<file path="config.mk">
export PLATFORM = ihp-sg13g2
export DESIGN_NAME = fast_wb_arbiter
export DESIGN_NICKNAME = d
export VERILOG_FILES = /design/src/rtl/fast_wb_arbiter.sv
export SDC_FILE = /design/constraint.sdc
export NUM_CORES = 1
export LEC_CHECK = 0
export BUFFER_PORTS_ARGS = -buffer_cell sg13g2_buf_4
export CAP_MARGIN = 20
export CORE_ASPECT_RATIO = 0.6
export CORE_MARGIN = 24
export CORE_UTILIZATION = 50
export DETAILED_ROUTE_END_ITERATION = 10
export MAX_ROUTING_LAYER = Metal4
export PLACE_DENSITY = 0.75
export SYNTH_ARGS = -nofsm -noshare
export SYNTH_HDL_FRONTEND = slang
export SYNTH_SLANG_ARGS = --single-unit
</file>
<file path="constraint.sdc">
create_clock -name clk -period 1.5 [get_ports clk]
set_input_delay 0.3 -clock clk [delete_from_list [all_inputs] [get_ports clk]]
set_output_delay 0.3 -clock clk [all_outputs]
set_load 0.005 [all_outputs]
</file>
<file path="src/rtl/fast_wb_arbiter.sv">
// -----------------------------------------------------------------------------
// fast_wb_arbiter
//
// Shares the single FastCore writeback port between NUM_REQ ALU lanes. Each
// lane owns a one-entry holding slot. A round-robin scheduler picks one full
// slot per cycle. The chosen beat appears on the registered wb_* outputs for a
// result, or on the registered br_* outputs for a branch resolution.
//
// Optional feature (macro FAST_WB_BRANCH_PRIO_EN):
//   defined   : full branch slots win the grant ahead of result slots, in
//               round-robin order from rr_ptr. rr_ptr still advances past the
//               winner.
//   undefined : pure round-robin. Branch and result beats are treated alike.
//
// Handshake (valid/ready): a lane beat transfers on a posedge where
// req_valid[i] && req_ready[i]. req_ready[i] is combinational:
// !flush && (slot i empty || slot i granted this cycle). A granted slot can
// therefore be refilled on the same edge. req_valid may drop without a
// transfer, and no ordering is kept across lanes.
//
// Ports:
//   clk, rst_n             clock; asynchronous active-low reset
//   flush                  synchronous drop of all pending work
//   req_valid/req_ready    per-lane handshake
//   req_data/req_idx       per-lane result and destination (lane i at slice i)
//   req_is_br/req_taken    per-lane branch marker and outcome
//   wb_valid/wb_data/wb_idx       registered SRF write
//   br_resolved/br_taken          registered branch resolution
//   pending                slot-full mask
// -----------------------------------------------------------------------------
module fast_wb_arbiter #(
  parameter int NUM_REQ = 4,
  parameter int DATA_W  = 32,
  parameter int IDX_W   = 6
) (
  input  logic                      clk,
  input  logic                      rst_n,
  input  logic                      flush,
  input  logic [NUM_REQ-1:0]        req_valid,
  output logic [NUM_REQ-1:0]        req_ready,
  input  logic [NUM_REQ*DATA_W-1:0] req_data,
  input  logic [NUM_REQ*IDX_W-1:0]  req_idx,
  input  logic [NUM_REQ-1:0]        req_is_br,
  input  logic [NUM_REQ-1:0]        req_taken,
  output logic                      wb_valid,
  output logic [DATA_W-1:0]         wb_data,
  output logic [IDX_W-1:0]          wb_idx,
  output logic                      br_resolved,
  output logic                      br_taken,
  output logic [NUM_REQ-1:0]        pending
);

  localparam int PTR_W = (NUM_REQ > 1) ? $clog2(NUM_REQ) : 1;

  // Slot storage
  logic [NUM_REQ-1:0]             slot_full_q,  slot_full_d;
  logic [NUM_REQ-1:0][DATA_W-1:0] slot_data_q,  slot_data_d;
  logic [NUM_REQ-1:0][IDX_W-1:0]  slot_idx_q,   slot_idx_d;
  logic [NUM_REQ-1:0]             slot_br_q,    slot_br_d;
  logic [NUM_REQ-1:0]             slot_taken_q, slot_taken_d;
  logic [PTR_W-1:0]               rr_ptr_q,     rr_ptr_d;

  // Registered outputs
  logic              wb_valid_q,    wb_valid_d;
  logic [DATA_W-1:0] wb_data_q,     wb_data_d;
  logic [IDX_W-1:0]  wb_idx_q,      wb_idx_d;
  logic              br_resolved_q, br_resolved_d;
  logic              br_taken_q,    br_taken_d;

  // Grant
  logic               grant_any;
  logic [PTR_W-1:0]   grant_idx;
  logic [NUM_REQ-1:0] grant_oh;
  logic [NUM_REQ-1:0] accept;

  // Round-robin scan starting at rr_ptr. The first hit wins. With branch
  // priority enabled, a branch-only pass runs first and the plain pass only
  // matters when no branch slot is full.
  always_comb begin : grant_scan
    int               k;
    logic [PTR_W-1:0] kk;
    k         = 0;
    kk        = '0;
    grant_any = 1'b0;
    grant_idx = '0;
`ifdef FAST_WB_BRANCH_PRIO_EN
    for (int off = 0; off < NUM_REQ; off++) begin
      k = int'(rr_ptr_q) + off;
      if (k >= NUM_REQ) k = k - NUM_REQ;
      kk = PTR_W'(k);
      if (!grant_any && slot_full_q[kk] && slot_br_q[kk]) begin
        grant_any = 1'b1;
        grant_idx = kk;
      end
    end
`endif
    for (int off = 0; off < NUM_REQ; off++) begin
      k = int'(rr_ptr_q) + off;
      if (k >= NUM_REQ) k = k - NUM_REQ;
      kk = PTR_W'(k);
      if (!grant_any && slot_full_q[kk]) begin
        grant_any = 1'b1;
        grant_idx = kk;
      end
    end
  end

  always_comb begin : grant_decode
    grant_oh = '0;
    if (grant_any) grant_oh[grant_idx] = 1'b1;
  end

  assign req_ready = {NUM_REQ{~flush}} & (~slot_full_q | grant_oh);
  assign accept    = req_valid & req_ready;

  always_comb begin : next_state
    slot_full_d   = slot_full_q;
    slot_data_d   = slot_data_q;
    slot_idx_d    = slot_idx_q;
    slot_br_d     = slot_br_q;
    slot_taken_d  = slot_taken_q;
    rr_ptr_d      = rr_ptr_q;
    wb_valid_d    = 1'b0;
    wb_data_d     = wb_data_q;
    wb_idx_d      = wb_idx_q;
    br_resolved_d = 1'b0;
    br_taken_d    = br_taken_q;

    if (flush) begin
      // The grant computed this cycle is dropped along with every slot.
      slot_full_d = '0;
      rr_ptr_d    = '0;
    end else begin
      if (grant_any) begin
        if (int'(grant_idx) == NUM_REQ - 1) rr_ptr_d = '0;
        else                                rr_ptr_d = grant_idx + PTR_W'(1);
        slot_full_d[grant_idx] = 1'b0;
        if (slot_br_q[grant_idx]) begin
          br_resolved_d = 1'b1;
          br_taken_d    = slot_taken_q[grant_idx];
        end else begin
          wb_valid_d = 1'b1;
          wb_data_d  = slot_data_q[grant_idx];
          wb_idx_d   = slot_idx_q[grant_idx];
        end
      end
      // Captures come after the clear so a same-edge refill wins.
      for (int i = 0; i < NUM_REQ; i++) begin
        if (accept[i]) begin
          slot_full_d[i]  = 1'b1;
          slot_data_d[i]  = req_data[i*DATA_W +: DATA_W];
          slot_idx_d[i]   = req_idx[i*IDX_W +: IDX_W];
          slot_br_d[i]    = req_is_br[i];
          slot_taken_d[i] = req_is_br[i] & req_taken[i];
        end
      end
    end
  end

  always_ff @(posedge clk or negedge rst_n) begin
    if (!rst_n) begin
      slot_full_q   <= '0;
      slot_data_q   <= '0;
      slot_idx_q    <= '0;
      slot_br_q     <= '0;
      slot_taken_q  <= '0;
      rr_ptr_q      <= '0;
      wb_valid_q    <= 1'b0;
      wb_data_q     <= '0;
      wb_idx_q      <= '0;
      br_resolved_q <= 1'b0;
      br_taken_q    <= 1'b0;
    end else begin
      slot_full_q   <= slot_full_d;
      slot_data_q   <= slot_data_d;
      slot_idx_q    <= slot_idx_d;
      slot_br_q     <= slot_br_d;
      slot_taken_q  <= slot_taken_d;
      rr_ptr_q      <= rr_ptr_d;
      wb_valid_q    <= wb_valid_d;
      wb_data_q     <= wb_data_d;
      wb_idx_q      <= wb_idx_d;
      br_resolved_q <= br_resolved_d;
      br_taken_q    <= br_taken_d;
    end
  end

  assign wb_valid    = wb_valid_q;
  assign wb_data     = wb_data_q;
  assign wb_idx      = wb_idx_q;
  assign br_resolved = br_resolved_q;
  assign br_taken    = br_taken_q;
  assign pending     = slot_full_q;

endmodule

</file>
==> key figures, run 1 <==
Run status
  • Outcome: complete, no violations

Global routing
  • Overall overflow remaining after global route: 0
  • Wire length of the first global-routing pass: 58900 um
  • GR Util All Layers: 0.128
  • Number of antenna violations at the first check in global routing: 0
  • Via count of the first global-routing pass: 7796
  • Maximum number of pins on one net before global-route repair: 9

Timing
  • Final TNS setup: 0 ps
  • Shortest period the worst path allows: 1480 ps
  • Slew @ Worst Pin: 252 ps
  • Final setup skew: 9.94 ps
  • Max-slew violation total from the final report: 0
  • RSZ-0062 raised after global routing: yes
  • Pins over their fanout limit: 0
  • Setup-violating endpoint count in the final report: 0
  • Crit share post-route: 0.989
  • Final Hold Viols: 0
  • Slew margin rel.: 0.899
  • Fmax: 674 MHz

Setup path
  • Cells along the critical path: nor2b_2 -> a22oi_1 -> nand3_1 -> and2_2 -> buf_8
  • Type of origin of the critical path: flop
  • Arrival @ worst endpoint: 1180 ps
  • Classification of the worst setup path: flop to output port
  • Endpoint class of the critical path: output port
  • Setup slack, reg-to-reg: 40 ps
  • Worst-path fanout max: 8
  • Family with the most delay on the worst path: simple AND/OR/NAND/NOR gates
  • Worst setup path startpoint: pending[0]
  • Req. time, crit path: 1200 ps
  • Crit path buffers/inverters: 1
  • Slowest library cell on the worst path: dfrbpq_2
  • Worst R2R Start: pending[0]
  • CP max stage delay: 220 ps

Synth
  • Dominant cell by count in the synthesized netlist: dfrbpq_1
  • Top cells by instance count after synthesis: dfrbpq_1 (207), mux2_1 (199), inv_1 (52)
  • Cells after Synth: 782
  • Cell variety after synth: 26
  • Synth Net Count: 949
  • Cells taking the most area after synthesis: dfrbpq_1 (58%), mux2_1 (21%), a21o_1 (3.1%), nand3b_1 (2.9%), nand4_1 (2.5%)
  • Yosys reg bits: 207
  • Fraction of synthesized cell area taken by the top area cell type: 0.580
  • Most used flip-flop cell after synthesis: dfrbpq_1
  • Seq/Total Area, Yosys: 0.580
  • Synth warn: 1
  • Netlist Area Pre-Place: 17500 sq um
  • Mean post-synth cell area: 22.4 sq um
  • Library cell occupying the most area in the post-synthesis netlist: dfrbpq_1

Pwr
  • Cell area power density: 747 nW/um^2
  • Worst IR drop on VDD: 8910 uV
  • Leakage Power: 896 nW

Final layout
  • Net count of the finished layout: 1291
  • Share of layout cells above drive strength 1: 0.295
  • Signed area change from the synthesized netlist to the final layout: 31.1%
  • Diodes inserted: 0
  • Core Util, Final: 0.679

Floorplanning
  • Starting utilization of the core area: 0.518
  • Number of top-level pins: 216
  • Total die area: 55800 sq um
  • Die Height: 193 um
  • Tap cells: 0
  • Std-Cell Rows: 37
  • Area of the core: 33800 sq um
  • Horizontal die dimension: 290 um

Route
  • Number of vias per cell after detailed routing: 6.09
  • Via count: 6851
  • DR pass1 iterations: 4
  • Final WL: 39800 um
  • Average wire length per cell after detail routing: 35.3 um
  • Number of DRC markers after the initial detailed-route iteration: 333
  • Number of routed nets with antenna violations: 0
  • Number of remaining DRC errors: 0

Hold path
  • Hold Crit Class: input pin to flop
  • Hold wc startpoint: flush

Job
  • Max-cap violations: 0

Placed design
  • Final Wtd Congestion: 0.698
  • # port buffers: 215
  • Sum of net half-perimeters after detailed placement: 31900 um

Clocking
  • Number of clock sinks: 207
  • Hold bufs inserted after CTS: 0
  • Clock root cell: buf_8
  • Clock tree from TritonCTS: built
  • Number of H-tree branching levels: 2
  • Clk slew on worst S/H paths: 30 ps
  • Maximum buffer depth of the clock tree: 3
  • Clock latency at the later pin of the worst-skew pair: 300 ps
  • Number of buffers inserted during clock tree synthesis: 31
power breakdown:
part / total, mW / internal [mW] / switching [mW]
combinational: 2.94 / 1.89 / 1.04
clock: 4.51 / 2.94 / 1.56
sequential: 9.68 / 9.15 / 0.521
flip-flops by register name, summed over array words and instances, names as in the netlist, 2 cells and up:
| register | count |
|---|---|
| wb_idx | 6 |
| slot_br_q | 4 |
| slot_taken_q | 4 |
| slot_idx_q | 24 |
| wb_data | 32 |
| pending | 4 |
| slot_data_q | 128 |
| rr_ptr_q | 2 |
per-layer routing:
metal,vias to the layer above,wire (um),track usage
Metal5,-,0,-
Metal4,0,863,0.00354
Metal3,122,19200,0.162
Metal2,3127,19700,0.207
Metal1,3602,-,-
final timing paths:
kind,endpoint,depth (start not counted)
max in group asynchronous,slot_data_q[12],4
min reg2reg,slot_data_q[69],1
min,pending[2],2
max,req_ready[0],5
max reg2reg,slot_idx_q[2],9
min in group asynchronous,slot_idx_q[12],2
kinds of logic after synthesis:
family,after synthesis,synth area share
flip-flops,207,0.580
buffers and inverters,115,0.0609
multiplexers,199,0.206
AO/OA/AOI/OAI,62,0.0425
AND/OR/NAND/NOR,199,0.111
layout make-up:
type,count,area [sq um]
clock buffers,33,1390
clock inverters,1,5.44
inverters,52,283
repair buffers,372,4780
fillers,1466,10800
flip-flops and latches,207,10200
multi-input cells,460,6320
timing repair:
action | 4_1_cts | 5_1_grt
hold endpoints to repair | 0 | 0
setup buffers | 6 | 12
resized for setup | 8 | 48
endpoints found under the setup margin | 113 | 147
pin swaps | 6 | 13
cell usage in the layout, fill, tap and decap left out:
| cell | netlist | final |
|---|---|---|
| a221oi_1 | 4 | 4 |
| nor4_1 | 3 | 3 |
| nor2b_1 | 2 | 1 |
| a21oi_2 | 0 | 3 |
| a21oi_1 | 8 | 5 |
| buf_16 | 2 | 29 |
| buf_2 | 15 | 33 |
| o21ai_1 | 5 | 5 |
| nand2b_1 | 1 | 1 |
| a22oi_1 | 2 | 2 |
| nand3_1 | 42 | 42 |
| inv_1 | 52 | 53 |
| buf_8 | 6 | 26 |
| and2_1 | 7 | 5 |
| buf_1 | 23 | 91 |
| mux2_1 | 199 | 199 |
| dfrbpq_1 | 207 | 201 |
| nand2_1 | 45 | 44 |
| nand3b_1 | 40 | 40 |
| buf_4 | 17 | 226 |
| nor2_2 | 2 | 3 |
| and2_2 | 0 | 2 |
| dfrbpq_2 | 0 | 6 |
| or2_1 | 2 | 2 |
| nor2b_2 | 1 | 2 |
| nand4_1 | 40 | 40 |
| nor3_2 | 1 | 1 |
| nor2_1 | 13 | 12 |
| nand2_2 | 0 | 1 |
| a21o_1 | 43 | 43 |
per-stage QoR:
stage | power, mW | instance area (sq um) | cells | setup slack, ps | hold WS (ps)
finish | 17.1 | 22900 | 1125 | 17.1 | 180
detailed placement | 12.6 | 21100 | 1074 | -74.3 | 310
global route | 17.7 | 22900 | 1125 | -57.2 | 154
global placement | 12.5 | 21100 | 1074 | -5.81 | 309
CTS | 17.1 | 22600 | 1114 | -26.7 | 154
floorplan | 11.0 | 17500 | 782 | 200 | 299
worst register-to-register path: stages, from the launching register on:
cell      delay, ps
dfrbpq_2        220
nor2b_2         120
a22oi_1         180
nand3_1         160
buf_1           110
nand3_1          40
buf_4           100
buf_8           100
buf_4           140
mux2_1          160
(Power assumes the default switching activity.)
==> inputs of run 2 (changes only) <==
--- a/config.mk
+++ b/config.mk
@@ -9,10 +9,10 @@
 export CAP_MARGIN = 20
 export CORE_ASPECT_RATIO = 0.6
 export CORE_MARGIN = 24
-export CORE_UTILIZATION = 50
+export CORE_UTILIZATION = 40
 export DETAILED_ROUTE_END_ITERATION = 10
 export MAX_ROUTING_LAYER = Metal4
-export PLACE_DENSITY = 0.75
+export PLACE_DENSITY_LB_ADDON = 0.08
 export SYNTH_ARGS = -nofsm -noshare
 export SYNTH_HDL_FRONTEND = slang
 export SYNTH_SLANG_ARGS = --single-unit
==> run 2 against run 1 <==
Compared with the run above: final area is 1.2% higher; first-iteration DRC count is 38% lower; critical endpoint is now slot_data_q[39]; sequential share of layout area is 0.52 points lower; critical path depth is 3 higher; final cell count is 1.6% higher; clock skew is 1.1 ps lower; global-route usage is 1.7 points lower; setup slack worse by 12 ps; largest power group unchanged; non-clock buffer count is 18 higher; utilization is 14 points lower; register-to-register slack worse by 30 ps; wire length is 5.5% higher.
==> key figures, run 2 (synthesized netlist as in run 1, its figures left out) <==
Run status
  • Outcome: complete, no violations

Job
  • Max-cap violations: 0

Route
  • Number of remaining DRC errors: 0
  • Final WL: 42000 um
  • DR pass1 iterations: 4
  • Via count: 6849
  • Average wire length per cell after detail routing: 36.7 um
  • Number of routed nets with antenna violations: 0
  • Number of vias per cell after detailed routing: 5.99
  • Number of DRC markers after the initial detailed-route iteration: 205

Setup path
  • Worst R2R Start: rr_ptr_q[1]
  • R2r endpoint: slot_data_q[39]
  • CP max stage delay: 220 ps
  • Setup slack, reg-to-reg: 5 ps
  • Type of origin of the critical path: flop
  • Slowest library cell on the worst path: dfrbpq_2
  • Classification of the worst setup path: flop to flop
  • Endpoint class of the critical path: flop
  • Cells along the critical path: a21o_1 -> a221oi_1 -> nor2_2 -> buf_2 -> nor3_2 -> buf_8 -> buf_16 -> mux2_1
  • Req. time, crit path: 1670 ps
  • Arrival @ worst endpoint: 1670 ps
  • Worst-path fanout max: 8
  • Register-to-Register Path Depth: 8

Floorplanning
  • Area of the core: 42800 sq um
  • Starting utilization of the core area: 0.409
  • Horizontal die dimension: 318 um
  • Std-Cell Rows: 42
  • Die Height: 210 um
  • Total die area: 66800 sq um
  • Tap cells: 0
  • Number of top-level pins: 216

Final layout
  • Core Util, Final: 0.542
  • Fill cells: 2248
  • Share of layout cells above drive strength 1: 0.306
  • Non-Filler Cell Area, Final: 23200 sq um
  • Most flop-heavy register: slot_data_q
  • Number of flip-flops in the largest register: 128
  • Leading cell types in the layout, fill and taps excluded: buf_4 (227), dfrbpq_1 (202), mux2_1 (199)
  • Post-layout instance count excluding filler cells: 1143
  • Net count of the finished layout: 1309
  • Most common cell after layout, fill and taps aside: buf_4
  • Diodes inserted: 0
  • Signed area change from the synthesized netlist to the final layout: 32.6%

Timing
  • Pins over their fanout limit: 0
  • Slew margin rel.: 0.907
  • Setup slack after layout: 5.31 ps
  • Shortest period the worst path allows: 1490 ps
  • Fmax: 669 MHz
  • Final Hold Viols: 0
  • Final TNS setup: 0 ps
  • Slew @ Worst Pin: 234 ps
  • Final setup skew: 8.83 ps
  • Crit share post-route: 0.996
  • RSZ-0062 raised after global routing: yes
  • Setup-violating endpoint count in the final report: 0
  • Max-slew violation total from the final report: 0

Placed design
  • # port buffers: 215
  • Worst Setup Slack post-DPL: -109 ps
  • Sum of net half-perimeters after detailed placement: 33600 um
  • Placed Cells incl. Taps: 1074
  • Placed instance area: 21200 sq um
  • Final Wtd Congestion: 0.668

Hold path
  • Hold Crit Class: input pin to flop
  • Sink of the worst hold path: pending[3]
  • Hold wc startpoint: flush
  • Worst Hold Depth: 2

Global routing
  • Number of antenna violations at the first check in global routing: 0
  • Maximum number of pins on one net before global-route repair: 9
  • GR Util All Layers: 0.111
  • Overall overflow remaining after global route: 0
  • Via count of the first global-routing pass: 7907
  • Wire length of the first global-routing pass: 61400 um

Clocking
  • Clock root cell: buf_8
  • Number of H-tree branching levels: 2
  • Clock latency at the later pin of the worst-skew pair: 300 ps
  • Number of buffers inserted during clock tree synthesis: 31
  • Maximum buffer depth of the clock tree: 3
  • Number of clock sinks: 207
  • Clock tree from TritonCTS: built
  • Hold bufs inserted after CTS: 0
  • Clk slew on worst S/H paths: 30 ps

Pwr
  • Cell area power density: 740 nW/um^2
  • Worst IR drop on VDD: 13900 uV
  • Leakage Power: 1430 nW
[run 2: cell count changes in the layout (fill, tap and decap cells not counted), moves of 2 or more]
cell	change
and2_1	+2
buf_16	+3
buf_2	+18
buf_1	-3
and2_2	-2
[run 2: worst max-delay path by stage]
stage	to	startpoint	cells after the start	slack [ps]
6_report	slot_data_q[39]	rr_ptr_q[1]	8	5
5_1_grt	req_ready[1]	rr_ptr_q[0]	6	-90
4_1_cts	wb_data[29]	rr_ptr_q[1]	8	0.6
3_5_place_dp	wb_data[16]	rr_ptr_q[1]	8	-110
3_3_place_gp	wb_data[16]	rr_ptr_q[1]	8	-100
2_1_floorplan	slot_br_q[1]	pending[0]	8	200
[run 2: per-stage QoR]
step	total power, mW	hold WS [ps]
after floorplan	11.0	299
after CTS	17.2	135
after global routing	17.8	135
final	17.2	156
after detailed placement	12.6	309
after global placement	12.6	309
[run 2: power breakdown]
part	total (mW)	internal, mW	switching, mW
Sequential	9.67	9.15	0.521
Clock	4.57	2.94	1.62
Combinational	2.94	1.91	1.03
Total	17.2	14.0	3.17
[run 2: cell type report]
type                    count  area [sq um]  share of cell area
clock buffers              33          1390              0.0598
flip-flops and latches    207         10100               0.438
inverters                  52           285              0.0123
multi-input cells         460          6320               0.272
clock inverters             1          5.44            0.000235
repair buffers            390          5050               0.218
[run 2: critical path: cells and delay by family (launching register included)]
family / cells / cell delay, ps
DFF: 1 / 220
muxes: 1 / 150
buffers and inverters: 3 / 360
AOI/OAI and AO/OA: 2 / 360
and+or+nand+nor: 2 / 280
[run 2: layer usage]
metal / wire, um / vias to the layer above / track usage
Metal4: 393 / 0 / 0
Metal1: - / 3630 / -
Metal3: 20600 / 45 / 0.145
Metal5: 0 / - / -
Metal2: 21000 / 3174 / 0.179
[run 2: what timing repair did]
action | CTS | global route
pin swaps | 8 | 8
endpoints found under the setup margin | 85 | 130
setup buffers | 12 | 25
resized for setup | 10 | 53
==> inputs of run 3 (changes only) <==
--- a/config.mk
+++ b/config.mk
@@ -9,7 +9,7 @@
 export CAP_MARGIN = 20
 export CORE_ASPECT_RATIO = 0.6
 export CORE_MARGIN = 24
-export CORE_UTILIZATION = 40
+export CORE_UTILIZATION = 55
 export DETAILED_ROUTE_END_ITERATION = 10
 export MAX_ROUTING_LAYER = Metal4
 export PLACE_DENSITY_LB_ADDON = 0.08
==> run 3 against run 2 <==
Compared with the run above: clock skew is 1.7 ps lower; via count is 3.2% higher; register-to-register slack hardly changed; sequential cell count stayed put; setup slack worse by 2.6 ps; sequential share of layout area is 0.57 points higher; critical path depth is 2 lower; clock power is 2% lower; utilization is 21 points higher; hold slack better by 19 ps; largest cell class unchanged; largest power group unchanged.
==> key figures, run 3 (synthesized netlist as in run 1, its figures left out) <==
Setup path
  • Setup slack, reg-to-reg: 20 ps
  • Register-to-Register Path Depth: 9
  • Req. time, crit path: 1200 ps
  • Classification of the worst setup path: flop to output port
  • Worst R2R Start: pending[0]
  • Type of origin of the critical path: flop
  • R2r endpoint: wb_data[0]
  • Worst-path fanout max: 8
  • Endpoint class of the critical path: output port
  • Arrival @ worst endpoint: 1200 ps

Placed design
  • Worst Setup Slack post-DPL: -146 ps
  • # port buffers: 215
  • Final Wtd Congestion: 0.662
  • Sum of net half-perimeters after detailed placement: 32800 um
  • Placed instance area: 21000 sq um

Timing
  • Final Hold Viols: 0
  • Setup slack after layout: 2.73 ps
  • RSZ-0062 raised after global routing: yes
  • Pins over their fanout limit: 0
  • Slew margin rel.: 0.896
  • Crit share post-route: 0.998
  • Shortest period the worst path allows: 1500 ps
  • Final setup skew: 7.15 ps
  • Fmax: 668 MHz
  • Slew @ Worst Pin: 262 ps
  • Post-Route Hold Slack: 175 ps
  • Setup-violating endpoint count in the final report: 0
  • Max-slew violation total from the final report: 0

Clocking
  • Hold bufs inserted after CTS: 0
  • Clock latency at the later pin of the worst-skew pair: 290 ps
  • Maximum buffer depth of the clock tree: 3
  • Number of buffers inserted during clock tree synthesis: 31
  • Clk slew on worst S/H paths: 30 ps
  • Number of H-tree branching levels: 2
  • Clock tree from TritonCTS: built
  • Clock root cell: buf_8
  • Number of clock sinks: 207

Route
  • DR pass1 iterations: 4
  • Number of remaining DRC errors: 0
  • Number of vias per cell after detailed routing: 6.33
  • Number of DRC markers after the initial detailed-route iteration: 533
  • Number of routed nets with antenna violations: 0
  • Metal4 WL: 940 um
  • Final WL: 41000 um
  • Average wire length per cell after detail routing: 36.7 um
  • Routed Metal3 length: 18000 um
  • Detailed-routing wirelength on Metal2: 22000 um
  • Via count: 7068

Hold path
  • Worst Hold Depth: 2
  • Hold Crit Class: input pin to flop
  • Sink of the worst hold path: pending[0]
  • Hold wc startpoint: flush

Final layout
  • Net count of the finished layout: 1282
  • Most flop-heavy register: slot_data_q
  • Fill cells: 1144
  • Non-Filler Cell Area, Final: 22900 sq um
  • Leading cell types in the layout, fill and taps excluded: buf_4 (233), dfrbpq_1 (202), mux2_1 (199)
  • Share of layout cells above drive strength 1: 0.306
  • Diodes inserted: 0
  • Signed area change from the synthesized netlist to the final layout: 30.9%
  • Number of flip-flops in the largest register: 128
  • Most common cell after layout, fill and taps aside: buf_4

Floorplanning
  • Horizontal die dimension: 278 um
  • Total die area: 51800 sq um
  • Starting utilization of the core area: 0.575
  • Std-Cell Rows: 35
  • Tap cells: 0
  • Die Height: 186 um
  • Number of top-level pins: 216
  • Area of the core: 30400 sq um

Pwr
  • Leakage Power: 701 nW
  • Cell area power density: 749 nW/um^2
  • Worst IR drop on VDD: 16000 uV
  • Combinational share of power: 0.172
  • Switching portion of total power: 0.185
  • Internal: 14.0 mW
  • Net switching power of the design: 3.16 mW
  • Clock power frac: 0.262
  • Flop pwr share: 0.566

Global routing
  • Overall overflow remaining after global route: 0
  • GR Util All Layers: 0.141
  • Number of antenna violations at the first check in global routing: 0
  • Maximum number of pins on one net before global-route repair: 9
  • Via count of the first global-routing pass: 7820
  • Wire length of the first global-routing pass: 60400 um

Job
  • Max-cap violations: 0

Run status
  • Outcome: complete, no violations
run 3: cell types whose count changed in the layout (fill, tap and decap cells not counted):
cell | before | now
inv_1 | 52 | 51
buf_4 | 227 | 233
and2_1 | 7 | 6
nor4_2 | 1 | 0
inv_2 | 1 | 2
and2_2 | 0 | 1
buf_16 | 32 | 29
nor2b_1 | 1 | 2
nor4_1 | 2 | 3
nor2b_2 | 2 | 1
buf_1 | 88 | 69
buf_2 | 51 | 40
run 3: per-layer routing:
| layer | vias up | GRT usage | share of wire |
|---|---|---|---|
| Metal2 | 3356 | 0.253 | 0.54 |
| Metal3 | 131 | 0.161 | 0.44 |
| Metal1 | 3581 | - | - |
| Metal5 | - | - | 0 |
| Metal4 | 0 | 0.00119 | 0.023 |
run 3: worst max path at each step:
stage / start / endpoint / slack (ps)
2_1_floorplan: pending[0] / slot_br_q[1] / 200
3_3_place_gp: pending[3] / slot_idx_q[22] / -70
3_5_place_dp: pending[0] / slot_data_q[106] / -150
4_1_cts: pending[0] / req_ready[0] / 2
5_1_grt: rr_ptr_q[1] / req_ready[3] / -90
6_report: rr_ptr_q[1] / req_ready[0] / 3
run 3: layout make-up:
| type | instances | area, sq um | area share |
|---|---|---|---|
| clock inverter | 1 | 5.44 | 0.000238 |
| sequential | 207 | 10100 | 0.443 |
| multi-input combinational | 460 | 6310 | 0.275 |
| inverter | 52 | 287 | 0.0125 |
| timing repair buffer | 363 | 4760 | 0.208 |
| clock buffer | 33 | 1390 | 0.0606 |
run 3: worst max-delay path, cell delays in order, from the launching register on:
cell	delay, ps
dfrbpq_2	240
buf_8	100
inv_2	30
a22oi_1	170
nand3_1	150
and2_1	130
buf_4	80
run 3: per-stage QoR:
step / setup TNS (ps) / power [mW] / cells / utilization
floorplan: 0 / 11.0 / 782 / -
global placement: -1390 / 12.5 / 1065 / 0.691
detailed placement: -8500 / 12.6 / 1065 / 0.691
CTS: 0 / 17.1 / 1105 / 0.741
global route: -2370 / 17.7 / 1116 / 0.753
finish: 0 / 17.1 / 1116 / 0.753
run 3: power by group through the flow:
stage	clock [mW]	combinational, mW	sequential (mW)
6_report	4.49	2.95	9.71
2_1_floorplan	0	1.50	9.53
3_3_place_gp	0	2.73	9.73
4_1_cts	4.49	2.86	9.71
5_1_grt	4.69	3.18	9.82
3_5_place_dp	0	2.81	9.75
run 3: timing repair:
action                     in CTS  in global routing
resized for setup              23                 61
pin swaps                      10                 14
setup buffers                   7                 15
setup endpoints to repair     115                145
